[config.mk]
export PLATFORM = asap7
export DESIGN_NAME = vga_fb_reader
export DESIGN_NICKNAME = d
export VERILOG_FILES = /design/src/rtl/vga_fb_pkg.sv /design/src/rtl/vga_timing_gen.sv /design/src/rtl/vga_fb_reader.sv
export SDC_FILE = /design/constraint.sdc
export NUM_CORES = 1
export LEC_CHECK = 0
export BUFFER_PORTS_ARGS = -buffer_cell BUFx2_ASAP7_75t_R
export CORE_ASPECT_RATIO = 0.8
export CORE_UTILIZATION = 32
export CORNER = BC
export CTS_CLUSTER_DIAMETER = 15
export DETAILED_ROUTE_END_ITERATION = 6
export GPL_ROUTABILITY_DRIVEN = 0
export SYNTH_ARGS = -nofsm -noshare
export SYNTH_HDL_FRONTEND = slang
export SYNTH_HIERARCHICAL = 1
export SYNTH_MINIMUM_KEEP_SIZE = 0
export SYNTH_SLANG_ARGS = --single-unit
[constraint.sdc]
# times in ps, capacitances in fF
create_clock -name clk -period 300 [get_ports clk]
set_input_delay 15 -clock clk [delete_from_list [all_inputs] [get_ports clk]]
set_output_delay 15 -clock clk [all_outputs]
set_load 2 [all_outputs]
[src/rtl/vga_fb_pkg.sv]
`default_nettype none
// ============================================================================
// Module   : vga_fb_pkg
// Purpose  : Shared constants and types for the 640x480@60 framebuffer
//            scanout path (VGA timing, framebuffer geometry, control bundle).
// Ports    : none (package)
// Revision : 1.0 - initial release
// ============================================================================
package vga_fb_pkg;

  // Horizontal timing, in pixel clocks
  localparam int H_ACTIVE = 640;
  localparam int H_FP     = 16;
  localparam int H_SYNC   = 96;
  localparam int H_BP     = 48;
  localparam int H_TOTAL  = H_ACTIVE + H_FP + H_SYNC + H_BP;  // 800

  // Vertical timing, in lines
  localparam int V_ACTIVE = 480;
  localparam int V_FP     = 10;
  localparam int V_SYNC   = 2;
  localparam int V_BP     = 33;
  localparam int V_TOTAL  = V_ACTIVE + V_FP + V_SYNC + V_BP;  // 525

  // Framebuffer geometry; each stored pixel covers SCALE x SCALE screen pixels
  localparam int FB_W  = 160;
  localparam int FB_H  = 120;
  localparam int SCALE = 4;

  localparam int CNT_W = 10;
  localparam int COL_W = 8;

  typedef logic [CNT_W-1:0] cnt_t;

  // Counter compare points, pre-sized to the counter width
  localparam cnt_t H_LAST       = cnt_t'(H_TOTAL - 1);
  localparam cnt_t V_LAST       = cnt_t'(V_TOTAL - 1);
  localparam cnt_t H_ACT_END    = cnt_t'(H_ACTIVE);
  localparam cnt_t V_ACT_END    = cnt_t'(V_ACTIVE);
  localparam cnt_t H_SYNC_BEGIN = cnt_t'(H_ACTIVE + H_FP);
  localparam cnt_t H_SYNC_END   = cnt_t'(H_ACTIVE + H_FP + H_SYNC);
  localparam cnt_t V_SYNC_BEGIN = cnt_t'(V_ACTIVE + V_FP);
  localparam cnt_t V_SYNC_END   = cnt_t'(V_ACTIVE + V_FP + V_SYNC);

  // Video control bits that travel together down the output pipeline
  typedef struct packed {
    logic de;
    logic hsync_n;
    logic vsync_n;
  } vid_ctrl_t;

  localparam vid_ctrl_t CTRL_IDLE = '{de: 1'b0, hsync_n: 1'b1, vsync_n: 1'b1};

  // Half-open range test [lo, hi)
  function automatic logic in_range(input cnt_t x, input cnt_t lo, input cnt_t hi);
    return (x >= lo) && (x < hi);
  endfunction

endpackage
`default_nettype wire

[src/rtl/vga_timing_gen.sv]
`default_nettype none
// ============================================================================
// Module   : vga_timing_gen
// Purpose  : 640x480@60 h/v counters and stage-0 (undelayed) timing flags.
// Ports    : clk, rst          - pixel clock, synchronous active-high reset
//            active            - current (h,v) is inside the visible area
//            hsync_n, vsync_n  - active-low syncs for current (h,v)
//            vblank_start      - high only at h=0, v=480
//            line_end          - h is the last count of the line
//            frame_end         - last cycle of the frame (h=799, v=524)
//            col_step          - last screen pixel of a stored pixel column
//            row_step          - end of the last screen line of a stored row
// Revision : 1.0 - initial release
// ============================================================================
module vga_timing_gen
  import vga_fb_pkg::*;
(
  input  logic clk,
  input  logic rst,
  output logic active,
  output logic hsync_n,
  output logic vsync_n,
  output logic vblank_start,
  output logic line_end,
  output logic frame_end,
  output logic col_step,
  output logic row_step
);

  cnt_t h;
  cnt_t v;

  always_ff @(posedge clk) begin
    if (rst) begin
      h <= '0;
      v <= '0;
    end else if (line_end) begin
      h <= '0;
      v <= (v == V_LAST) ? '0 : v + cnt_t'(1);
    end else begin
      h <= h + cnt_t'(1);
    end
  end

  assign line_end     = (h == H_LAST);
  assign frame_end    = line_end && (v == V_LAST);
  assign active       = (h < H_ACT_END) && (v < V_ACT_END);
  assign hsync_n      = !in_range(h, H_SYNC_BEGIN, H_SYNC_END);
  assign vsync_n      = !in_range(v, V_SYNC_BEGIN, V_SYNC_END);
  assign vblank_start = (h == '0) && (v == V_ACT_END);

  // SCALE is a power of two, so the low counter bits give the sub-pixel phase
  assign col_step = active && (h[1:0] == 2'(SCALE - 1));
  assign row_step = line_end && (v < V_ACT_END) && (v[1:0] == 2'(SCALE - 1));

endmodule
`default_nettype wire

[src/rtl/vga_fb_reader.sv]
`default_nettype none
// ============================================================================
// Module   : vga_fb_reader
// Purpose  : Framebuffer scanout engine. Reads a 160x120 page from a
//            dual-port SRAM (1-cycle registered read) and drives 4x upscaled
//            640x480@60 video with aligned syncs. Supports page flipping.
// Ports    : clk, rst      - pixel clock, synchronous active-high reset
//            fb_select     - page to display, sampled on the last frame cycle
//            read_addr     - SRAM read address (registered, stage 1)
//            read_data     - SRAM read data, valid one cycle after read_addr
//            rgb, de       - pixel and active-video flag (stage 2)
//            hsync_n       - horizontal sync, active-low (stage 2)
//            vsync_n       - vertical sync, active-low (stage 2)
//            vblank_pulse  - one-cycle pulse at h=0, v=480 (stage 0)
// Revision : 1.0 - initial release
// ============================================================================
module vga_fb_reader
  import vga_fb_pkg::*;
#(
  parameter int D_WIDTH    = 8,
  parameter int A_WIDTH    = 16,
  parameter int PAGE_WORDS = 19200
) (
  input  logic               clk,
  input  logic               rst,
  input  logic               fb_select,
  output logic [A_WIDTH-1:0] read_addr,
  input  logic [D_WIDTH-1:0] read_data,
  output logic [D_WIDTH-1:0] rgb,
  output logic               hsync_n,
  output logic               vsync_n,
  output logic               de,
  output logic               vblank_pulse
);

  logic active;
  logic hsync0_n;
  logic vsync0_n;
  logic vblank_start;
  logic line_end;
  logic frame_end;
  logic col_step;
  logic row_step;

  vga_timing_gen u_timing (
    .clk          (clk),
    .rst          (rst),
    .active       (active),
    .hsync_n      (hsync0_n),
    .vsync_n      (vsync0_n),
    .vblank_start (vblank_start),
    .line_end     (line_end),
    .frame_end    (frame_end),
    .col_step     (col_step),
    .row_step     (row_step)
  );

  logic               page_sel;
  logic [A_WIDTH-1:0] page_base;
  logic [COL_W-1:0]   col;
  logic [A_WIDTH-1:0] row_base;
  vid_ctrl_t          ctrl_s1;
  vid_ctrl_t          ctrl_s2;

  assign page_base = page_sel ? A_WIDTH'(PAGE_WORDS) : '0;

  always_ff @(posedge clk) begin
    if (rst) begin
      page_sel  <= 1'b0;
      col       <= '0;
      row_base  <= '0;
      read_addr <= '0;
      ctrl_s1   <= CTRL_IDLE;
      ctrl_s2   <= CTRL_IDLE;
    end else begin
      // Page only changes between frames so a frame never tears
      if (frame_end) begin
        page_sel <= fb_select;
      end

      // col/row_base track (h/SCALE) and (v/SCALE)*FB_W incrementally
      if (line_end) begin
        col <= '0;
      end else if (col_step) begin
        col <= col + COL_W'(1);
      end

      if (frame_end) begin
        row_base <= '0;
      end else if (row_step) begin
        row_base <= row_base + A_WIDTH'(FB_W);
      end

      // Address is frozen during blanking so idle SRAM reads are stable
      if (active) begin
        read_addr <= page_base + row_base + A_WIDTH'(col);
      end

      ctrl_s1 <= '{de: active, hsync_n: hsync0_n, vsync_n: vsync0_n};
      ctrl_s2 <= ctrl_s1;
    end
  end

  assign de      = ctrl_s2.de;
  assign hsync_n = ctrl_s2.hsync_n;
  assign vsync_n = ctrl_s2.vsync_n;

  // read_data is already registered inside the SRAM, so it lines up with
  // ctrl_s2 without another flop; the gate blanks stale no-care reads.
  assign rgb = ctrl_s2.de ? read_data : '0;

  // Taken straight from the counters to give the CPU the earliest notice
  assign vblank_pulse = vblank_start;

endmodule
`default_nettype wire

==> run metrics, run 1 <==
post-synth top area share=37.6%; Worst Reg-to-Reg Cells=8; wire length of the first global-routing pass=1350 um; Pre-Repair DR Iteration Count=4; effective utilization at floorplan=32.6%; arrival time of data at the critical path endpoint=300 ps; Reg power frac=50.2%; highest net fanout along the worst path=7; combined area of the multi-input logic cells=25.8 um^2; worst reg2reg path startpoint=u_timing/h[8]; status=finished, final reports clean; type of element launching the critical path=flop; TritonCTS buffer count=9; number of I/O pins=39; number of remaining DRC errors=0; proportion of synthesized flip-flops having asynchronous set or reset=0%; row count=40; worst-margin pin slew=109 ps; peak ir drop on the vdd network=3.05 mV; Adder-Cell Fraction of Synth Area=0.698%; Sequential cell area=18.1 um^2; gr usage total=5.14%; net count of the mapped netlist=392; # Post-CTS Setup Buffers=0; count of buffers from port buffering=38; wirelength, routed=832 um; maximum clock path buffer count=2; max-slew violations=0; data required time at the worst endpoint=338 ps; type of the setup path with the least slack=flop to flop; leftover overflow at the end of global routing=0; Leak=35.0 nW; sequence of cells on the critical path=NOR2x1 > AND5x1 > AND4x1 > INVx1 > OR5x1 > OR2x2 > XOR2x2 > AND2x2; clock insertion delay at the later pin of the skew report=47 ps; Post-CTS Resized=0; Primary FF master, synth=DFFHQNx1_ASAP7_75t_R; Initial DRC Count=77; Final ANT Viol Nets=0; clock transition at the register clock pins on the worst setup and hold paths after CTS=15 ps; Yosys top cell by area=DFFHQNx1_ASAP7_75t_R; Hold WC Path Type=primary input to flop; final critical delay including setup and external delays=262 ps; Hold Violations, Final=0; CTS tree=done; post-route fraction of the period consumed by the critical path=87.4%; net switching power=0.130 mW; Max transition margin=65.9%; Sw Share=20.7%; die area=203 um^2; mean post-synth cell area=0.126 um^2; type of element capturing the critical path=flop; portion of total power attributed to combinational logic=4.5%; Die X-Extent=15.7 um; parity-gate share of the synthesized area counting xor and xnor cells=6.34%; final setup violation count=0; synthesized-area fraction occupied by ao, oa, aoi and oai cells=14.6%; cells taking the most area after synthesis=DFFHQNx1_ASAP7_75t_R (38%), AND3x1_ASAP7_75t_R (5.5%), NAND2x1_ASAP7_75t_R (4.7%); synth cell count leaders=DFFHQNx1_ASAP7_75t_R (62), INVx1_ASAP7_75t_R (47), AND3x1_ASAP7_75t_R (30); count of hold-fix buffers inserted at cts=1; part of the power in the clock network=45.3%; CP bufs+invs=1; capture instance of the worst register-to-register path=row_base[14]; fraction of final layout cells with drive strength greater than 1=36.4%; Yosys warning count=33; vias in the first global route=2,947; Worst path depth=8; number of cells traversed by the worst hold path=4; cell internal power dissipation=0.498 mW; post-detailed-route wirelength per cell=1.67 um; clock skew=3.06 ps; Post-Route Utilization=36.5%; flop and latch count out of synthesis=62; sequential fraction of the synthesis area=37.6%; maximum capacitance violations=0; Worst path max stage delay=53 ps; f_max=3.81 GHz; most frequently used cell type in the post-synthesis netlist=DFFHQNx1_ASAP7_75t_R; dpl hpwl=602 um; post-synthesis cell type count=31; number of clock sinks=62; vertical die dimension=13.0 um; Post-Syn Area=48.0 um^2; count of inserted antenna diode cells=0; Post-Syn Instances=380; library cell contributing the largest single delay on the critical path=DFFHQNx1_ASAP7_75t_R; fill cell count=702; end point of the worst hold path=page_sel; cell at the root of the clock tree=BUFx4_ASAP7_75t_R; placeable core area=148 um^2; setup repair after global routing missed its margin=no; Power Density=11,600 mW/mm^2; number of vias after detailed routing=3,245; sum of negative setup slack=0 ps; number of H-tree branching levels=3; per-cell via count in the routed design=6.52; Area growth, synth to finish=12.2%; simple-gate share of the synthesized area=32.2%; maximum number of pins on one net before global-route repair=24; hold path start=fb_select; main combinational cell family by area after synthesis=simple AND/OR/NAND/NOR gates; number of nets at the end of the flow=425; worst-case register-to-register setup slack=38 ps; kind of cell adding the most delay to the critical path=simple AND/OR/NAND/NOR gates
[metrics by stage]
step | setup WS, ps | power, mW | std cells | cell area (um^2) | hold WS [ps]
final | 37.8 | 0.628 | 498 | 53.9 | 2.63
after global routing | 30.5 | 0.642 | 498 | 53.9 | 1.54
after CTS | 39.7 | 0.631 | 498 | 53.9 | 1.47
after detailed placement | 36.7 | 0.354 | 481 | 51.8 | 30.7
after global placement | 38.8 | 0.354 | 481 | 51.8 | 30.7
after floorplan | 21.5 | 0.347 | 380 | 48.0 | 11.7
[power by group through the flow]
stage	logic (mW)	clock network [mW]	registers (mW)
floorplan	0.0199	0	0.327
global placement	0.0277	0	0.326
detailed placement	0.0277	0	0.326
CTS	0.0281	0.288	0.315
global route	0.0294	0.297	0.315
finish	0.0280	0.285	0.315
[registers in the layout, indices dropped and copies added (netlist names)]
signal	count
u_timing/v	10
page_sel	1
hsync_n	1
read_addr	16
row_base	11
vsync_n	1
u_timing/h	10
col	8
de	1
ctrl_s1	3
[layout by cell type, fill, tap and decap left out]
cell type and n:
NAND2x1_ASAP7_75t_R 26, OR4x1_ASAP7_75t_R 10, AND2x2_ASAP7_75t_R 23, OR3x1_ASAP7_75t_R 25, INVx1_ASAP7_75t_R 47, AND5x1_ASAP7_75t_R 4
XNOR2x2_ASAP7_75t_R 11, AOI221x1_ASAP7_75t_R 1, BUFx2_ASAP7_75t_R 41, OA31x2_ASAP7_75t_R 3, OAI21x1_ASAP7_75t_R 12, OR2x2_ASAP7_75t_R 12
OA222x2_ASAP7_75t_R 1, OA21x2_ASAP7_75t_R 11, NOR3x1_ASAP7_75t_R 4, BUFx12_ASAP7_75t_R 4, AOI21x1_ASAP7_75t_R 2, AO21x1_ASAP7_75t_R 8
XOR2x2_ASAP7_75t_R 8, FAx1_ASAP7_75t_R 1, NOR2x1_ASAP7_75t_R 16, AOI211x1_ASAP7_75t_R 1, MAJx2_ASAP7_75t_R 1, DFFHQNx1_ASAP7_75t_R 62
BUFx3_ASAP7_75t_R 8, AND4x1_ASAP7_75t_R 9, AO32x1_ASAP7_75t_R 1, BUFx4_ASAP7_75t_R 9, INVx3_ASAP7_75t_R 1, AND3x1_ASAP7_75t_R 30
OR5x1_ASAP7_75t_R 6, OA211x2_ASAP7_75t_R 19, NAND3x1_ASAP7_75t_R 1
[worst min-delay path, cell delays in order]
cell	delay [ps]
BUFx2_ASAP7_75t_R	10
INVx1_ASAP7_75t_R	5
NAND2x1_ASAP7_75t_R	5
OA211x2_ASAP7_75t_R	24
[cells by family after synthesis]
kind of cell | count (synthesis)
AO/OA/AOI/OAI | 59
adder cells (fa/ha/maj) | 2
XOR/XNOR | 19
AND/OR/NAND/NOR | 166
buffers and inverters | 72
flip-flops | 62
[metal layers]
| layer | global-route usage [%] | wire, um |
|---|---|---|
| M6 | 0 | 0 |
| M2 | 12.8 | 387 |
| M5 | 1.59 | 16 |
| M4 | 2.17 | 73 |
| M3 | 8.78 | 355 |
| M7 | 0 | 0 |
[area by class of cell]
cell class	instances	share of cell area, %
well taps	80	4.33
clock buffers	15	3.70
inverters	47	3.81
clock inverters	1	0.135
repair buffers	47	6.57
multi-input cells	246	47.9
flip-flops and latches	62	33.5
[how the worst max path moves through the flow]
stage | from | end | slack, ps
2_1_floorplan | u_timing/h[1] | row_base[14] | 21
3_3_place_gp | u_timing/h[4] | row_base[14] | 39
3_5_place_dp | u_timing/h[8] | row_base[14] | 37
4_1_cts | u_timing/h[4] | row_base[14] | 40
5_1_grt | u_timing/h[8] | row_base[14] | 30
6_report | u_timing/h[8] | row_base[14] | 38
(Power assumes the default switching activity.)
==> inputs of run 2 (changes only) <==
CORE_MARGIN = 1.5   (was default)
==> run metrics, run 2 (synthesis gave the netlist of run 1 again) <==
status=finished, final reports clean; post-route fraction of the period consumed by the critical path=88.1%; commonest non-fill, non-tap cell in the layout=DFFHQNx1_ASAP7_75t_R; f_max=3.78 GHz; largest registers ranked by flip-flop count=read_addr: 16 flops, row_base: 11 flops; sum of negative setup slack=0 ps; leftover overflow at the end of global routing=0; number of clock sinks=62; cell at the root of the clock tree=BUFx4_ASAP7_75t_R; Power Density=11,500 mW/mm^2; effective utilization at floorplan=32.6%; clock transition at the register clock pins on the worst setup and hold paths after CTS=16 ps; Sw Share=21.0%; CTS tree=done; final critical delay including setup and external delays=264 ps; count of inserted antenna diode cells=0; worst-margin pin slew=77.8 ps; combined area of the multi-input logic cells=25.8 um^2; type of element capturing the critical path=flop; setup repair after global routing missed its margin=no; number of vias after detailed routing=3,261; Max transition margin=75.7%; post-detailed-route wirelength per cell=1.69 um; Initial DRC Count=81; max-slew violations=0; number of remaining DRC errors=0; Pre-Repair DR Iteration Count=4; Reg power frac=50.8%; Leak=34.9 nW; count of buffers from port buffering=38; # Post-CTS Setup Buffers=0; type of the setup path with the least slack=flop to flop; highest net fanout along the worst path=6; die area=233 um^2; commonest non-fill, non-tap cells in the layout=DFFHQNx1_ASAP7_75t_R (62), INVx1_ASAP7_75t_R (47), BUFx2_ASAP7_75t_R (39), AND3x1_ASAP7_75t_R (30), NAND2x1_ASAP7_75t_R (26); Final ANT Viol Nets=0; dpl hpwl=625 um; data required time at the worst endpoint=339 ps; Top reg by flops=read_addr; portion of total power attributed to combinational logic=4.5%; number of nets at the end of the flow=425; vertical die dimension=14.0 um; wire length of the first global-routing pass=1370 um; number of I/O pins=39; maximum capacitance violations=0; Largest register FFs=16; TritonCTS buffer count=9; power after layout=0.621 mW; cell internal power dissipation=0.491 mW; gr usage total=4.45%; fill cell count=703; fraction of final layout cells with drive strength greater than 1=36.2%; Hold Violations, Final=0; row count=40; peak ir drop on the vdd network=3.54 mV; number of H-tree branching levels=3; per-cell via count in the routed design=6.56; Die X-Extent=16.7 um; wirelength, routed=838 um; Area growth, synth to finish=12.1%; part of the power in the clock network=44.7%; final worst hold slack=2.48 ps; clock insertion delay at the later pin of the skew report=46 ps; clock skew=2.47 ps; arrival time of data at the critical path endpoint=303 ps; Post-CTS Resized=0; Sequential cell area=18.1 um^2; final setup violation count=0; type of element launching the critical path=flop; net switching power=0.130 mW; maximum number of pins on one net before global-route repair=24; Hold WC Path Type=primary input to flop; vias in the first global route=2,924; placeable core area=148 um^2; maximum clock path buffer count=2
run 2: stage by stage:
stage | utilization [%] | std cells | instance area [um^2] | worst slack [ps]
after floorplan | - | 380 | 48.0 | 21.5
after global placement | 35.1 | 481 | 51.8 | 34.9
after detailed placement | 35.1 | 481 | 51.8 | 32.3
final | 36.5 | 497 | 53.9 | 35.7
after global routing | 36.5 | 497 | 53.9 | 28.3
after CTS | 36.5 | 497 | 53.9 | 36.3
run 2: final cells by class:
class                           instances  share of cell area [%]
Tap cell                               80                    4.33
Sequential cell                        62                    33.6
Multi-Input combinational cell        246                    48.0
Inverter                               47                    3.82
Clock inverter                          1                   0.135
Clock buffer                           14                    3.60
Timing Repair Buffer                   47                    6.58
run 2: timing repair:
item,4_1_cts,5_1_grt
endpoints found under the hold margin,2,0
hold buffers,1,0
endpoints found under the setup margin,0,0
run 2: power groups by stage:
stage | combinational [mW] | sequential, mW | clock (mW)
final | 0.0281 | 0.315 | 0.278
after global routing | 0.0297 | 0.315 | 0.293
after CTS | 0.0285 | 0.315 | 0.283
after detailed placement | 0.0281 | 0.326 | 0
after global placement | 0.0280 | 0.326 | 0
after floorplan | 0.0199 | 0.327 | 0
run 2: final timing paths:
check,start,endpoint,slack (ps),cells after the start
min reg2reg,ctrl_s1[1],hsync_n,31,1
min,fb_select,page_sel,2,4
max reg2reg,u_timing/h[2],row_base[14],36,8
max,u_timing/h[2],row_base[14],36,8
run 2: worst max-delay path, stage by stage (launching register included):
cell	delay, ps
DFFHQNx1_ASAP7_75t_R	47
OR4x1_ASAP7_75t_R	46
NOR2x1_ASAP7_75t_R	12
AND4x1_ASAP7_75t_R	31
INVx1_ASAP7_75t_R	18
OR5x1_ASAP7_75t_R	39
OR2x2_ASAP7_75t_R	25
XOR2x2_ASAP7_75t_R	25
AND2x2_ASAP7_75t_R	14
run 2: per-layer routing:
metal  GRT usage, %  up-vias  routed length, um
M1                -     1352                  -
M2             11.2     1756                401
M3             7.55      134                358
M4             1.88       19                 62
M5             1.22        0                 15
M6                0        0                  0
M7                0        -                  0
==> inputs of run 3 (changes only) <==
CORE_UTILIZATION = 30   (was 32)
==> run metrics, run 3 (synthesis gave the netlist of run 1 again) <==
status=finished, final reports clean; final worst hold slack=3.71 ps; maximum clock path buffer count=2; final critical delay including setup and external delays=265 ps; sum of negative setup slack=0 ps; capture instance of the worst register-to-register path=row_base[14]; vertical die dimension=14.3 um; f_max=3.77 GHz; worst setup slack after placement=31.9 ps; Hold Violations, Final=0; Top reg by flops=read_addr; placed cells=481; dpl hpwl=630 um; effective utilization at floorplan=30.8%; cell internal power dissipation=0.536 mW; wirelength, routed=851 um; # Post-CTS Setup Buffers=0; die area=246 um^2; placeable core area=156 um^2; Initial DRC Count=65; power after layout=0.664 mW; max-slew violations=0; CTS tree=done; clock skew=2.72 ps; post-detailed-route wirelength per cell=1.71 um; number of remaining DRC errors=0; highest net fanout along the worst path=6; hold path start=fb_select; per-cell via count in the routed design=6.42; final non-filler cell total=497; routed length on M2=418 um; largest registers ranked by flip-flop count=read_addr: 16 flops, row_base: 11 flops; vias in the first global route=2,976; Leak=35.1 nW; Max transition margin=66.5%; TritonCTS buffer count=9; setup repair after global routing missed its margin=no; portion of total power attributed to combinational logic=4.2%; fraction of final layout cells with drive strength greater than 1=35.9%; end point of the worst hold path=page_sel; count of inserted antenna diode cells=0; wire length of the first global-routing pass=1430 um; arrival time of data at the critical path endpoint=303 ps; worst-case register-to-register setup slack=35 ps; part of the power in the clock network=48.4%; number of nets at the end of the flow=423; Sw Share=19.3%; Final ANT Viol Nets=0; Hold WC Path Type=primary input to flop; type of element launching the critical path=flop; least setup slack across all paths after layout=35.0 ps; worst-margin pin slew=107 ps; number of cells traversed by the worst hold path=4; Placed Area=51.7 um^2; cell at the root of the clock tree=BUFx4_ASAP7_75t_R; number of H-tree branching levels=3; post-route fraction of the period consumed by the critical path=88.3%; Pre-Repair DR Iteration Count=2; Largest register FFs=16; peak ir drop on the vdd network=3.55 mV; data required time at the worst endpoint=338 ps; number of vias after detailed routing=3,189; row count=41; Post-Route Utilization=34.7%; Finished Cell Area=54.1 um^2; sum of M3 wire segment lengths after detailed routing=354 um; commonest non-fill, non-tap cell in the layout=DFFHQNx1_ASAP7_75t_R; type of element capturing the critical path=flop; Post-CTS Resized=0; clock transition at the register clock pins on the worst setup and hold paths after CTS=15 ps; leftover overflow at the end of global routing=0; gr usage total=4.35%; count of buffers from port buffering=38; final setup violation count=0; clock insertion delay at the later pin of the skew report=46 ps; type of the setup path with the least slack=flop to flop; Reg power frac=47.4%; Area growth, synth to finish=12.6%; maximum number of pins on one net before global-route repair=24; number of I/O pins=39; net switching power=0.128 mW; Power Density=12,300 mW/mm^2; M4 wirelength from detailed routing=64 um; Worst Reg-to-Reg Cells=8; Die X-Extent=17.1 um; number of clock sinks=62; commonest non-fill, non-tap cells in the layout=DFFHQNx1_ASAP7_75t_R (62), INVx1_ASAP7_75t_R (47), BUFx2_ASAP7_75t_R (40), AND3x1_ASAP7_75t_R (30), NAND2x1_ASAP7_75t_R (26); maximum capacitance violations=0; worst reg2reg path startpoint=u_timing/h[2]
==> run 3: cell count changes in the layout (fill, tap and decap cells not counted) <==
cell	previous run	this run
INVx3_ASAP7_75t_R	1	0
BUFx2_ASAP7_75t_R	39	40
BUFx4f_ASAP7_75t_R	3	0
BUFx12_ASAP7_75t_R	1	4
BUFx3_ASAP7_75t_R	8	6
==> run 3: what timing repair did <==
item,4_1_cts,5_1_grt
setup endpoints to repair,0,0
hold endpoints to repair,2,0
hold buffers,1,0
==> run 3: routing by layer <==
metal	track usage, %	share of wire (%)	vias up
M2	11.3	49	1684
M5	1.17	1.5	0
M7	0	0	-
M6	0	0	0
M4	1.70	7.5	17
M3	7.24	42	140
M1	-	-	1348
==> run 3: cell type report <==
cell class | count | area (um^2)
Tap cell | 82 | 2.39
Multi-Input combinational cell | 246 | 25.8
Fill cell | 735 | 102
Inverter | 47 | 2.06
Sequential cell | 62 | 18.1
Timing Repair Buffer | 45 | 3.37
Clock buffer | 15 | 2.36
==> run 3: worst max-delay path by stage <==
stage	startpoint	end	slack, ps
4_1_cts	u_timing/h[2]	row_base[14]	35
6_report	u_timing/h[2]	row_base[14]	35
5_1_grt	u_timing/h[2]	row_base[14]	25
3_5_place_dp	u_timing/h[2]	row_base[14]	32
2_1_floorplan	u_timing/h[1]	row_base[14]	21
3_3_place_gp	u_timing/h[2]	row_base[14]	35
==> run 3: power groups by stage <==
stage	sequential, mW	clock, mW	combinational, mW
global placement	0.326	0	0.0277
detailed placement	0.326	0	0.0279
floorplan	0.327	0	0.0199
CTS	0.315	0.326	0.0283
global route	0.315	0.336	0.0295
finish	0.315	0.321	0.0279
==> run 3: worst max-delay path, stage by stage (launching register included) <==
cell	delay (ps)
DFFHQNx1_ASAP7_75t_R	47
OR4x1_ASAP7_75t_R	46
NOR2x1_ASAP7_75t_R	12
AND4x1_ASAP7_75t_R	30
INVx1_ASAP7_75t_R	18
OR5x1_ASAP7_75t_R	39
OR2x2_ASAP7_75t_R	25
XOR2x2_ASAP7_75t_R	25
AND2x2_ASAP7_75t_R	14
